<file path="config.mk">
export PLATFORM = asap7
export DESIGN_NAME = ysq_result_tx
export DESIGN_NICKNAME = d
export VERILOG_FILES = /design/src/rtl/ysq_pkg.sv /design/src/rtl/ysq_baud_tick.sv /design/src/rtl/ysq_result_tx.sv
export SDC_FILE = /design/constraint.sdc
export NUM_CORES = 1
export LEC_CHECK = 0
export BUFFER_PORTS_ARGS = -buffer_cell BUFx4_ASAP7_75t_R
export CORE_MARGIN = 1
export CORE_UTILIZATION = 63
export CORNER = BC
export DETAILED_ROUTE_END_ITERATION = 6
export HOLD_SLACK_MARGIN = 10.0
export PLACE_DENSITY_LB_ADDON = 0.1
export SLEW_MARGIN = 20
export SYNTH_ARGS = -nofsm -noshare
export SYNTH_HDL_FRONTEND = slang
export SYNTH_SLANG_ARGS = --single-unit
</file>
<file path="constraint.sdc">
# times in ps, capacitances in fF
create_clock -name clk -period 370 [get_ports clk]
set_clock_uncertainty 20 [all_clocks]
set_input_delay 111 -clock clk [delete_from_list [all_inputs] [get_ports clk]]
set_output_delay 111 -clock clk [all_outputs]
set_load 0.5 [all_outputs]
</file>
<file path="src/rtl/ysq_pkg.sv">
// Shared definitions for the y-squared result UART transmitter.
package ysq_pkg;

    typedef enum logic [1:0] {
        IDLE  = 2'd0,
        START = 2'd1,
        DATA  = 2'd2,
        STOP  = 2'd3
    } tx_state_t;

    localparam int BYTES_PER_WORD       = 2;
    localparam int BITS_PER_BYTE        = 8;
    localparam int DEFAULT_CLKS_PER_BIT = 87;

endpackage

</file>
<file path="src/rtl/ysq_baud_tick.sv">
// Bit-period counter: wraps every CLKS_PER_BIT cycles and raises tick once per period.
module ysq_baud_tick #(
    parameter int CLKS_PER_BIT = 87
) (
    input  logic clk,
    input  logic rst_n,
    input  logic clear,
    output logic tick
);
    localparam int                 CNT_W    = $clog2(CLKS_PER_BIT);
    localparam logic [CNT_W-1:0]   CNT_LAST = CNT_W'(CLKS_PER_BIT - 1);
    // tick marks the second-to-last count so the FSM can update one cycle ahead of the line.
    localparam logic [CNT_W-1:0]   CNT_PRE  = CNT_W'(CLKS_PER_BIT - 2);

    logic [CNT_W-1:0] cnt_q;
    logic [CNT_W-1:0] cnt_d;
    logic             tick_q;
    logic             tick_d;

    // Next count and registered tick.
    always_comb begin
        cnt_d = cnt_q;
        if (clear) begin
            cnt_d = '0;
        end else if (cnt_q == CNT_LAST) begin
            cnt_d = '0;
        end else begin
            cnt_d = cnt_q + CNT_W'(1);
        end
        tick_d = (cnt_d == CNT_PRE);
    end

    // Counter state.
    always_ff @(posedge clk or negedge rst_n) begin
        if (!rst_n) begin
            cnt_q  <= '0;
            tick_q <= 1'b0;
        end else begin
            cnt_q  <= cnt_d;
            tick_q <= tick_d;
        end
    end

    assign tick = tick_q;

endmodule

</file>
<file path="src/rtl/ysq_result_tx.sv">
// Serializes a 16-bit result word as two back-to-back UART 8N1 frames, low byte first.
module ysq_result_tx
    import ysq_pkg::*;
#(
    parameter int CLKS_PER_BIT = DEFAULT_CLKS_PER_BIT,
    parameter int DATA_W       = 16
) (
    input  logic              clk,
    input  logic              rst_n,
    input  logic [DATA_W-1:0] in_data,
    input  logic              in_valid,
    output logic              in_ready,
    output logic              tx,
    output logic              busy,
    output logic              done
);
    tx_state_t         state_q, state_d;
    logic [DATA_W-1:0] shift_q, shift_d;
    logic              byte_q,  byte_d;
    logic [2:0]        bit_q,   bit_d;
    logic              tx_q,    tx_d;
    logic              busy_q,  busy_d;
    logic              ready_q, ready_d;
    logic              done_q,  done_d;
    logic              clear_s;
    logic              tick_s;

    ysq_baud_tick #(
        .CLKS_PER_BIT (CLKS_PER_BIT)
    ) u_baud_tick (
        .clk   (clk),
        .rst_n (rst_n),
        .clear (clear_s),
        .tick  (tick_s)
    );

    // FSM runs one cycle ahead of tx; tx_q replays the current state's bit, so the
    // final stop bit's last cycle coincides with IDLE and a new word can start gap-free.
    always_comb begin
        state_d = state_q;
        shift_d = shift_q;
        byte_d  = byte_q;
        bit_d   = bit_q;
        done_d  = 1'b0;
        clear_s = 1'b0;
        case (state_q)
            START:   tx_d = 1'b0;
            DATA:    tx_d = shift_q[0];
            default: tx_d = 1'b1;
        endcase
        case (state_q)
            IDLE: begin
                if (in_valid) begin
                    state_d = START;
                    shift_d = in_data;
                    byte_d  = 1'b0;
                    bit_d   = 3'd0;
                    clear_s = 1'b1;
                    tx_d    = 1'b0;
                end else begin
                    state_d = IDLE;
                end
            end
            START: begin
                if (tick_s) begin
                    state_d = DATA;
                    bit_d   = 3'd0;
                end else begin
                    state_d = START;
                end
            end
            DATA: begin
                if (tick_s) begin
                    shift_d = {1'b0, shift_q[DATA_W-1:1]};
                    if (bit_q == 3'(BITS_PER_BYTE - 1)) begin
                        state_d = STOP;
                    end else begin
                        bit_d = bit_q + 3'd1;
                    end
                end else begin
                    state_d = DATA;
                end
            end
            STOP: begin
                if (tick_s) begin
                    if (byte_q == 1'(BYTES_PER_WORD - 1)) begin
                        state_d = IDLE;
                        done_d  = 1'b1;
                    end else begin
                        state_d = START;
                        byte_d  = 1'b1;
                    end
                end else begin
                    state_d = STOP;
                end
            end
            default: begin
                state_d = IDLE;
            end
        endcase
        busy_d  = (state_d != IDLE);
        ready_d = (state_d == IDLE);
    end

    // State, datapath and registered outputs.
    always_ff @(posedge clk or negedge rst_n) begin
        if (!rst_n) begin
            state_q <= IDLE;
            shift_q <= '0;
            byte_q  <= 1'b0;
            bit_q   <= 3'd0;
            tx_q    <= 1'b1;
            busy_q  <= 1'b0;
            ready_q <= 1'b1;
            done_q  <= 1'b0;
        end else begin
            state_q <= state_d;
            shift_q <= shift_d;
            byte_q  <= byte_d;
            bit_q   <= bit_d;
            tx_q    <= tx_d;
            busy_q  <= busy_d;
            ready_q <= ready_d;
            done_q  <= done_d;
        end
    end

    assign in_ready = ready_q;
    assign tx       = tx_q;
    assign busy     = busy_q;
    assign done     = done_q;

endmodule

</file>
==> implementation parameters, run 1 <==
Parameter                              Value

Outcome
  Result of the run ... finished clean

Place
  IO Port Bufs ... 22
  Placer congestion estimate ... 0.489
  Post-detailed-placement half-perimeter wirelength ... 333 um

Logic synthesis
  Cells taking the most area after synthesis ... DFFASRHQNx1 49%, AND3x1 7.3%, AO21x1 6.6%
  Netlist Area Pre-Place ... 26.5 um^2
  Area leader, netlist ... DFFASRHQNx1
  Yosys warning total ... 1
  Avg Synthesized Cell Area ... 0.143 um^2
  Count of different cell masters after synthesis ... 32
  Fraction of synthesized cell area taken by the top area cell type ... 0.486
  Seq cells post-synth ... 34
  Mapped Cells ... 186
  Part of the Yosys area used for sequential elements ... 0.486
  Share of synthesized registers carrying an async set or reset ... 1.00
  Dominant synthesized flop cell ... DFFASRHQNx1

Cells and area
  Area delta synth->final ... 17.8%
  Layout cell share with drive strength beyond 1 ... 0.252
  # nets final ... 258
  Commonest non-fill, non-tap cells in the layout ... 34 x DFFASRHQNx1, 34 x TIEHIx1, 29 x INVx1, 22 x AND3x1, 22 x BUFx4
  Diode insertion count for antenna repair ... 0

Worst setup path
  Startpoint of the worst register-to-register path ... state_q[1]$_DFF_PN0_
  Arrival time at the worst endpoint ... 244 ps
  Startpoint type of the worst setup path ... input pin
  Critical Path Sink Type ... flop
  Reg-to-reg endpoint ... shift_q[10]$_DFFE_PN0P_
  Termination of the worst setup path ... shift_q[11]$_DFFE_PN0P_
  Source of the critical timing path ... in_valid
  Required time at the worst-slack endpoint ... 373 ps
  Worst reg-to-reg setup slack ... 136 ps
  Depth of the worst register-to-register path ... 4
  CP Class ... in -> reg
  Maximum fanout along the worst path ... 31

Route
  Top Layer Used ... M5
  First DRT Iteration DRCs ... 35
  Wl on M2 ... 145 um
  Via-to-Cell Ratio ... 6.34
  Number of iterations in the first detailed-routing pass ... 3
  Detail Route M4 WL ... 48 um
  Avg WL per Cell ... 1.64 um
  M3 wire length ... 257 um
  DRC Markers ... 0
  Antenna viol nets, final ... 0
  Total Routed Length ... 467 um
  Number of vias after detailed routing ... 1800

Power
  Total power of the final layout ... 0.383 mW
  Leakage power summed over all cells ... 14.6 nW
  Total power divided by cell area ... 12200 nW/um^2
  Peak VDD IR ... 0.00380 V

Clock network
  Clock latency on the worst-skew pair ... 37 ps
  Root buffer cell ... BUFx2
  Number of gates given a new drive strength after cts ... 0
  Reg clk slew, reported paths ... 21 ps
  Clock buffer count from CTS ... 5
  Number of buffers added for setup after CTS ... 0
  Number of buffers inserted for hold repair after clock tree synthesis ... 0
  Total number of clock tree sinks ... 34
  TritonCTS clock tree ... built
  H-tree lvl count ... 2
  Clock tree buffer depth ... 2

Timing
  Setup violation total in the final timing report ... 0
  Unrepaired setup endpoints after global routing ... false
  Top achievable clock speed ... 4150 MHz
  Transition time of the tightest slew-check pin ... 99.7 ps
  Time the final worst path needs with I/O delays and setup ... 241 ps
  Endpoints failing hold ... 0
  Setup TNS after final layout ... 0 ps
  Share of the cycle needed by the critical path after routing ... 0.651
  Worst rel slew slack ... 0.689
  Final count of pins violating max slew ... 0

Flow run
  Max-cap violations ... 0

Floorplan
  Cell row count ... 23
  Die width ... 8.49 um
  Area of the core ... 39.9 um^2
  Die Span Y ... 8.49 um
  Floorplan die area ... 72.0 um^2
  Number of placed I/O pins ... 23
  Initial Util ... 0.665

Global routing
  Total routing resource utilization after global routing ... 0.0883
  Maximum number of pins on one net before global-route repair ... 35
  GRT Residual Overflow ... 0
  Vias in the first global route ... 1715
  Global-route wire length before repair ... 779 um

Min path
  Worst hold path class ... reg -> reg
  Hold Path Origin ... bit_q[1]$_DFFE_PN0P_
## where the power goes
group	total, mW	internal (mW)	switching (mW)
sequential	0.197	0.162	0.0344
combinational	0.113	0.0636	0.0496
clock	0.0730	0.0304	0.0426
## flip-flops by register name, indices dropped and copies added (netlist names)
| signal | count |
|---|---|
| tx | 1 |
| state_q | 2 |
| busy | 1 |
| shift_q | 16 |
| done | 1 |
| byte_q | 1 |
| u_baud_tick.tick | 1 |
| u_baud_tick.cnt_q | 7 |
| bit_q | 3 |
| in_ready | 1 |
## kinds of logic (layout without fill, tap and decap cells)
group	count (synthesis)	in the layout	synth area share
simple gates	59	59	0.208
buf+inv	40	59	0.0858
compound gates	48	48	0.195
flops	34	34	0.486
xor+xnor	4	4	0.0242
other cells	1	34	0.00165
## worst max-delay path: stages
cell and delay (ps):
BUFx4 19, NAND3x2 15, OA31x2 60, OA21x2 30
## area by class of cell
| class | count | area, um^2 |
|---|---|---|
| fill | 190 | 8.66 |
| tie | 34 | 1.49 |
| timing repair buffer | 23 | 2.33 |
| multi-input combinational | 111 | 11.3 |
| clock buffer | 6 | 0.539 |
| tap | 46 | 1.34 |
| inverter | 30 | 1.34 |
| sequential | 34 | 12.9 |
## synth_stat cells, types with 2 or more instances
library cell and n:
DFFASRHQNx1 34, INVx1 29, AND3x1 22, AO21x1 20
NAND2x1 17, OA21x2 13, AND4x1 4, BUFx2 4
BUFx3 4, NOR2x1 4, OR2x2 4, AND2x2 3
AOI21x1 3, XNOR2x2 3, AOI211x1 2, AOI22x1 2
BUFx6f 2, OR3x1 2
## routing by layer
| metal | vias to the layer above | global-route usage |
|---|---|---|
| M2 | 968 | 0.189 |
| M5 | 0 | 0.0281 |
| M4 | 24 | 0.0298 |
| M1 | 681 | - |
| M6 | 0 | 0 |
| M3 | 127 | 0.186 |
| M7 | - | 0 |
## per-stage QoR
step / cells / hold slack, ps / util / instance area (um^2) / worst slack [ps]
after floorplan: 219 / 20.6 / - / 28.0 / 144
after global placement: 278 / 21.6 / 0.769 / 30.7 / 96.4
after detailed placement: 278 / 22.4 / 0.769 / 30.7 / 94.3
after CTS: 284 / 22.4 / 0.783 / 31.2 / 133
after global routing: 284 / 23.7 / 0.783 / 31.2 / 127
final: 284 / 22.1 / 0.783 / 31.2 / 129
## worst min path at each step
stage / end / cells past startpoint
6_report: bit_q[1]$_DFFE_PN0P_ / 1
5_1_grt: bit_q[1]$_DFFE_PN0P_ / 1
4_1_cts: bit_q[1]$_DFFE_PN0P_ / 1
3_5_place_dp: bit_q[1]$_DFFE_PN0P_ / 1
3_3_place_gp: bit_q[1]$_DFFE_PN0P_ / 1
2_1_floorplan: bit_q[1]$_DFFE_PN0P_ / 1
No activity file was read; power rests on OpenSTA's default activity.
==> run 2: changes to the inputs <==
- CORE_UTILIZATION: 63 -> 53
- clock period: 370 -> 200 ps (I/O delays scaled with it)
==> run 2 against run 1 <==
Net effect:
- sequential power up 75%
- count of clock-buffer cells in the layout increased by 2
- worst hold slack got worse by 2.3 ps
- largest cell class unchanged
- largest power group unchanged
- highest routed layer unchanged
==> implementation parameters, run 2 (synthesis gave the netlist of run 1 again) <==
Parameter                              Value

Route
  DRC Markers ... 0 (unchanged)
  Number of vias after detailed routing ... 1867 (+3.7%)
  Antenna viol nets, final ... 0 (unchanged)
  Number of iterations in the first detailed-routing pass ... 3 (unchanged)
  Total Routed Length ... 470 um (+0.64%)
  Avg WL per Cell ... 1.55 um (-5.7%)
  First DRT Iteration DRCs ... 36 (+2.9%)
  Via-to-Cell Ratio ... 6.16 (-2.8%)
  Wl on M2 ... 160 um (+10%)
  M3 wire length ... 249 um (-3.1%)
  Detail Route M4 WL ... 44 um (-8.3%)

Cells and area
  Commonest non-fill, non-tap cells in the layout ... 34 x DFFASRHQNx1, 34 x TIEHIx1, 29 x INVx1, 22 x AND3x1, 22 x BUFx4
  Register bank with the most flops ... shift_q
  Layout cell share with drive strength beyond 1 ... 0.296 (+0.0443)
  Fraction of the core area covered by cells at the end of the flow ... 0.699 (-0.0839)
  Diode insertion count for antenna repair ... 0 (unchanged)
  Largest registers ranked by flip-flop count ... shift_q: 16 flops, u_baud_tick.cnt_q: 7 flops, bit_q: 3 flops
  Area delta synth->final ... 24.9%
  # nets final ... 271 (+5.0%)
  Max reg flops ... 16 (unchanged)

Timing
  Unrepaired setup endpoints after global routing ... false
  Share of the cycle needed by the critical path after routing ... 0.977
  Setup TNS after final layout ... 0 ps (unchanged)
  Top achievable clock speed ... 5120 MHz
  Final count of pins violating max slew ... 0 (unchanged)
  Transition time of the tightest slew-check pin ... 65.4 ps (-34.3 ps)
  Setup violation total in the final timing report ... 0 (unchanged)
  Endpoints failing hold ... 0 (unchanged)
  Time the final worst path needs with I/O delays and setup ... 195 ps
  Worst rel slew slack ... 0.796 (+0.107)

Power
  Peak VDD IR ... 0.00463 V (+22%)
  Switching power ... 0.245 mW (+94%)
  P_int ... 0.540 mW (+110%)
  Power share of the sequential group ... 0.438 (-0.076)
  Share of power burned in the clock network ... 0.235 (+0.044)
  Total power divided by cell area ... 23700 nW/um^2 (+94%)
  Combinational power share ... 0.327 (+0.031)
  Switching share of total power ... 0.312 (-0.0182)
  Leakage power summed over all cells ... 16.9 nW (+16%)

Floorplan
  Initial Util ... 0.560 (-0.105)
  Die Span Y ... 9.07 um (+6.9%)
  Cell row count ... 25 (+8.7%)
  Die width ... 9.07 um (+6.9%)
  Floorplan die area ... 82.3 um^2 (+14%)
  Area of the core ... 47.4 um^2 (+19%)
  Number of placed I/O pins ... 23 (unchanged)

Worst setup path
  Arrival time at the worst endpoint ... 200 ps (-45 ps)
  Slowest CP cell ... DFFASRHQNx1
  Critical Path Sink Type ... flop
  Startpoint type of the worst setup path ... flop
  Maximum fanout along the worst path ... 7 (-77%)
  CP Class ... reg -> reg
  List of cells traversed by the critical path ... INVx1, OA31x2, BUFx3, NAND2x1, OA21x2
  Required time at the worst-slack endpoint ... 204 ps (-169 ps)
  CP peak stage delay ... 61 ps (about the same)

Clock network
  TritonCTS clock tree ... built
  H-tree lvl count ... 2 (unchanged)
  Clock tree buffer depth ... 2 (unchanged)
  Root buffer cell ... BUFx2
  Total number of clock tree sinks ... 34 (unchanged)
  Reg clk slew, reported paths ... 23 ps (+2 ps)
  Clock latency on the worst-skew pair ... 37 ps (about the same)
  Number of gates given a new drive strength after cts ... 0 (unchanged)
  Clock buffer count from CTS ... 5 (unchanged)

Place
  Post-detailed-placement half-perimeter wirelength ... 347 um (+4.1%)
  IO Port Bufs ... 22 (unchanged)
  Placer congestion estimate ... 0.522 (+6.7%)

Global routing
  Maximum number of pins on one net before global-route repair ... 35 (unchanged)
  Vias in the first global route ... 1801 (+5.0%)
  Global-route wire length before repair ... 771 um (-1.0%)
  GRT Residual Overflow ... 0 (unchanged)
  Total routing resource utilization after global routing ... 0.0756 (-0.0127)

Flow run
  Max-cap violations ... 0 (unchanged)

Outcome
  Result of the run ... finished clean

Min path
  Worst hold path class ... in -> reg
==> run 2: cell count changes in the layout (fill, tap and decap cells not counted), sizes merged <==
cell  before  now
BUF       29   44
==> run 2: final cells by class <==
cell class,instances,area (um^2)
multi-input combinational,111,11.3
tie,34,1.49
fill,250,14.3
tap,50,1.46
sequential,34,12.9
clock buffer,8,0.889
timing repair buffer,36,3.75
inverter,30,1.34
==> run 2: final timing paths <==
check / from / to / slack, ps / cells after the start
max: state_q[0]$_DFF_PN0_ / shift_q[13]$_DFFE_PN0P_ / 5 / 5
min: in_data[15] / shift_q[15]$_DFFE_PN0P_ / 20 / 2
max reg2reg: state_q[0]$_DFF_PN0_ / shift_q[13]$_DFFE_PN0P_ / 5 / 5
min reg2reg: bit_q[1]$_DFFE_PN0P_ / bit_q[1]$_DFFE_PN0P_ / 23 / 1
max in group asynchronous: rst_n / in_ready$_DFF_PN1_ / 104 / 2
min in group asynchronous: rst_n / shift_q[2]$_DFFE_PN0P_ / 21 / 2
==> run 2: power by group through the flow <==
stage,Sequential (mW),Combinational (mW),Clock [mW]
3_3_place_gp,0.350,0.249,0
2_1_floorplan,0.360,0.181,0
3_5_place_dp,0.351,0.254,0
5_1_grt,0.347,0.266,0.194
6_report,0.344,0.257,0.184
4_1_cts,0.345,0.255,0.188
==> run 2: repair_timing <==
action / 4_1_cts / 5_1_grt
setup buffers: 0 / 2
endpoints found under the setup margin: 0 / 8
hold buffers: 0 / 1
endpoints found under the hold margin: 0 / 2
==> run 2: layer usage <==
layer / share of wire / up-vias / track usage
M7: 0 / - / 0
M6: 0 / 0 / 0
M5: 0.034 / 0 / 0.0233
M4: 0.094 / 15 / 0.0290
M3: 0.53 / 110 / 0.171
M2: 0.34 / 1033 / 0.143
M1: - / 709 / -
==> run 2: per-stage QoR <==
stage                     hold slack [ps]  cell area, um^2  power [mW]  instances  setup slack, ps
after global routing                 16.8             33.1       0.807        303             2.12
after CTS                            10.4             32.8       0.787        300             4.18
after floorplan                      14.2             28.0       0.541        219             11.9
final                                19.9             33.1       0.785        303             4.64
after global placement               22.1             31.9       0.598        292             3.65
after detailed placement             22.6             31.9       0.606        292             1.99
==> run 2: critical path: cells and delay by family, from the launching register on <==
kind            cells  cell delay (ps)
compound gates      2               44
simple gates        1               10
buf+inv             2               44
flops               1               61
==> run 3: changes to the inputs <==
- CORE_ASPECT_RATIO: unset -> 0.7
==> run 3 against run 2 <==
Net effect:
- wire length shrank 2.3%
- maximum frequency grew 0.81%
- sequential cell count is the same
- clock power shrank 27%
- power shrank 6.6%
- setup slack gained 1.6 ps
- non-clock buffer count shrank 4
- final area shrank 2.8%
==> implementation parameters, run 3 (synthesis gave the netlist of run 1 again) <==
Parameter                              Value

Floorplan
  Cell row count ... 21 (-16%)
  Number of placed I/O pins ... 23 (unchanged)
  Die Span Y ... 7.92 um (-13%)
  Initial Util ... 0.555 (-0.00444)
  Floorplan die area ... 82.8 um^2 (+0.55%)
  Area of the core ... 47.8 um^2 (+0.80%)
  Die width ... 10.5 um (+15%)

Clock network
  Clock buffer count from CTS ... 5 (unchanged)
  H-tree lvl count ... 2 (unchanged)
  Number of buffers inserted for hold repair after clock tree synthesis ... 0 (unchanged)
  Clock latency on the worst-skew pair ... 36 ps (about the same)
  Clock tree buffer depth ... 2 (unchanged)
  Root buffer cell ... BUFx2
  Total number of clock tree sinks ... 34 (unchanged)
  Number of gates given a new drive strength after cts ... 0 (unchanged)
  TritonCTS clock tree ... built
  Reg clk slew, reported paths ... 23 ps (about the same)
  Number of buffers added for setup after CTS ... 0 (unchanged)

Route
  Antenna viol nets, final ... 0 (unchanged)
  Detail Route M4 WL ... 42 um (-4.5%)
  Number of iterations in the first detailed-routing pass ... 3 (unchanged)
  Via-to-Cell Ratio ... 6.34 (+2.9%)
  Wl on M2 ... 185 um (+16%)
  Number of vias after detailed routing ... 1832 (-1.9%)
  Total Routed Length ... 459 um (-2.3%)
  First DRT Iteration DRCs ... 36 (unchanged)
  M3 wire length ... 215 um (-14%)
  Avg WL per Cell ... 1.59 um (+2.4%)
  DRC Markers ... 0 (unchanged)

Worst setup path
  Slowest CP cell ... DFFASRHQNx1
  Number of buffer and inverter instances along the worst setup path ... 3 (+1)
  Maximum fanout along the worst path ... 23 (+16)
  Startpoint type of the worst setup path ... flop
  Worst reg-to-reg setup slack ... 6 ps (+2 ps)
  Critical Path Sink Type ... flop
  CP peak stage delay ... 41 ps (-20 ps)
  Required time at the worst-slack endpoint ... 204 ps (about the same)
  Arrival time at the worst endpoint ... 198 ps (-2 ps)
  CP Class ... reg -> reg
  List of cells traversed by the critical path ... BUFx3, INVx3, NAND2x2, BUFx6f, AO21x1, OA21x2
  Depth of the worst register-to-register path ... 6 (+1)
  Reg-to-reg endpoint ... shift_q[0]$_DFFE_PN0P_
  Startpoint of the worst register-to-register path ... state_q[1]$_DFF_PN0_
  Dominant delay contributor by cell family on the critical path ... buffers and inverters

Timing
  Endpoints failing hold ... 0 (unchanged)
  Top achievable clock speed ... 5160 MHz (+0.81%)
  Worst Hold Margin ... 13.2 ps (-6.69 ps)
  Share of the cycle needed by the critical path after routing ... 0.969 (-0.00788)
  Setup TNS after final layout ... 0 ps (unchanged)
  Worst rel slew slack ... 0.804 (+0.00879)
  Final count of pins violating max slew ... 0 (unchanged)
  Unrepaired setup endpoints after global routing ... false
  Transition time of the tightest slew-check pin ... 62.6 ps (-2.81 ps)
  Setup violation total in the final timing report ... 0 (unchanged)
  Time the final worst path needs with I/O delays and setup ... 194 ps (-1.58 ps)

Cells and area
  Max reg flops ... 16 (unchanged)
  Final standard cell count with taps included and fillers excluded ... 289 (-4.6%)
  Largest registers ranked by flip-flop count ... shift_q: 16 flops, u_baud_tick.cnt_q: 7 flops, bit_q: 3 flops
  Layout cell share with drive strength beyond 1 ... 0.279 (-0.0171)
  Register bank with the most flops ... shift_q
  Post-layout instance area ... 32.2 um^2 (-2.8%)
  Commonest non-fill, non-tap cells in the layout ... 34 x DFFASRHQNx1, 34 x TIEHIx1, 29 x INVx1, 22 x AND3x1, 22 x BUFx4
  # nets final ... 267 (-1.5%)
  Diode insertion count for antenna repair ... 0 (unchanged)
  Area delta synth->final ... 21.4%

Flow run
  Max-cap violations ... 0 (unchanged)

Power
  Peak VDD IR ... 0.00699 V (+51%)
  Total power divided by cell area ... 22800 nW/um^2 (-3.9%)
  Total power of the final layout ... 0.734 mW (-6.6%)
  Leakage power summed over all cells ... 16.2 nW (-4.4%)

Global routing
  Vias in the first global route ... 1789 (-0.67%)
  GRT Residual Overflow ... 0 (unchanged)
  Total routing resource utilization after global routing ... 0.0761 (+0.000473)
  Global-route wire length before repair ... 797 um (+3.4%)
  Maximum number of pins on one net before global-route repair ... 35 (unchanged)

Place
  IO Port Bufs ... 22 (unchanged)
  Placed Cells ... 282 (-3.4%)
  Placer congestion estimate ... 0.555 (+6.2%)
  Post-detailed-placement half-perimeter wirelength ... 335 um (-3.4%)
  Placed cell area ... 31.5 um^2 (-1.3%)

Outcome
  Result of the run ... finished clean

Min path
  Worst hold path class ... in -> async
==> run 3: report_power, final <==
| part | leakage [nW] | total [mW] | switching [mW] | internal (mW) |
|---|---|---|---|---|
| registers | 3.91 | 0.344 | 0.0444 | 0.300 |
| logic | 11.9 | 0.255 | 0.116 | 0.138 |
| clock network | 0.370 | 0.134 | 0.0782 | 0.0563 |
| total | 16.2 | 0.734 | 0.239 | 0.495 |
==> run 3: metal layers <==
| metal | share of wire | track usage | vias up |
|---|---|---|---|
| M1 | - | - | 699 |
| M2 | 0.40 | 0.175 | 1005 |
| M3 | 0.47 | 0.150 | 108 |
| M4 | 0.092 | 0.0282 | 20 |
| M5 | 0.033 | 0.0216 | 0 |
| M6 | 0 | 0 | 0 |
| M7 | 0 | 0 | - |
==> run 3: area by class of cell <==
cell class | instances | area (um^2)
Fill cell | 248 | 15.6
Sequential cell | 34 | 12.9
Multi-Input combinational cell | 111 | 11.3
Timing Repair Buffer | 32 | 3.41
Tie cell | 34 | 1.49
Inverter | 30 | 1.34
Tap cell | 42 | 1.22
Clock buffer | 6 | 0.539
==> run 3: worst max-delay path by stage <==
stage                          from  slack, ps  depth (start not counted)                endpoint
3_5_place_dp               in_valid          3                          6  shift_q[7]$_DFFE_PN0P_
6_report       state_q[1]$_DFF_PN0_          6                          6  shift_q[0]$_DFFE_PN0P_
5_1_grt        state_q[1]$_DFF_PN0_          4                          6  shift_q[0]$_DFFE_PN0P_
4_1_cts        state_q[1]$_DFF_PN0_          2                          5  shift_q[0]$_DFFE_PN0P_
2_1_floorplan  state_q[0]$_DFF_PN0_         12                          4  shift_q[0]$_DFFE_PN0P_
3_3_place_gp               in_valid          4                          6  shift_q[7]$_DFFE_PN0P_
==> run 3: per-stage QoR <==
| stage | util | worst slack [ps] |
|---|---|---|
| 2_1_floorplan | - | 11.9 |
| 3_3_place_gp | 0.660 | 3.78 |
| 3_5_place_dp | 0.660 | 2.61 |
| 4_1_cts | 0.671 | 2.32 |
| 5_1_grt | 0.674 | 3.57 |
| 6_report | 0.674 | 6.21 |
==> run 3: worst reg2reg max path, delay by kind of cell, from the launching register on <==
kind	cells	stage delay [ps]
buffers and inverters	3	67
flip-flops	1	41
AO/OA/AOI/OAI	2	34
AND/OR/NAND/NOR	1	21
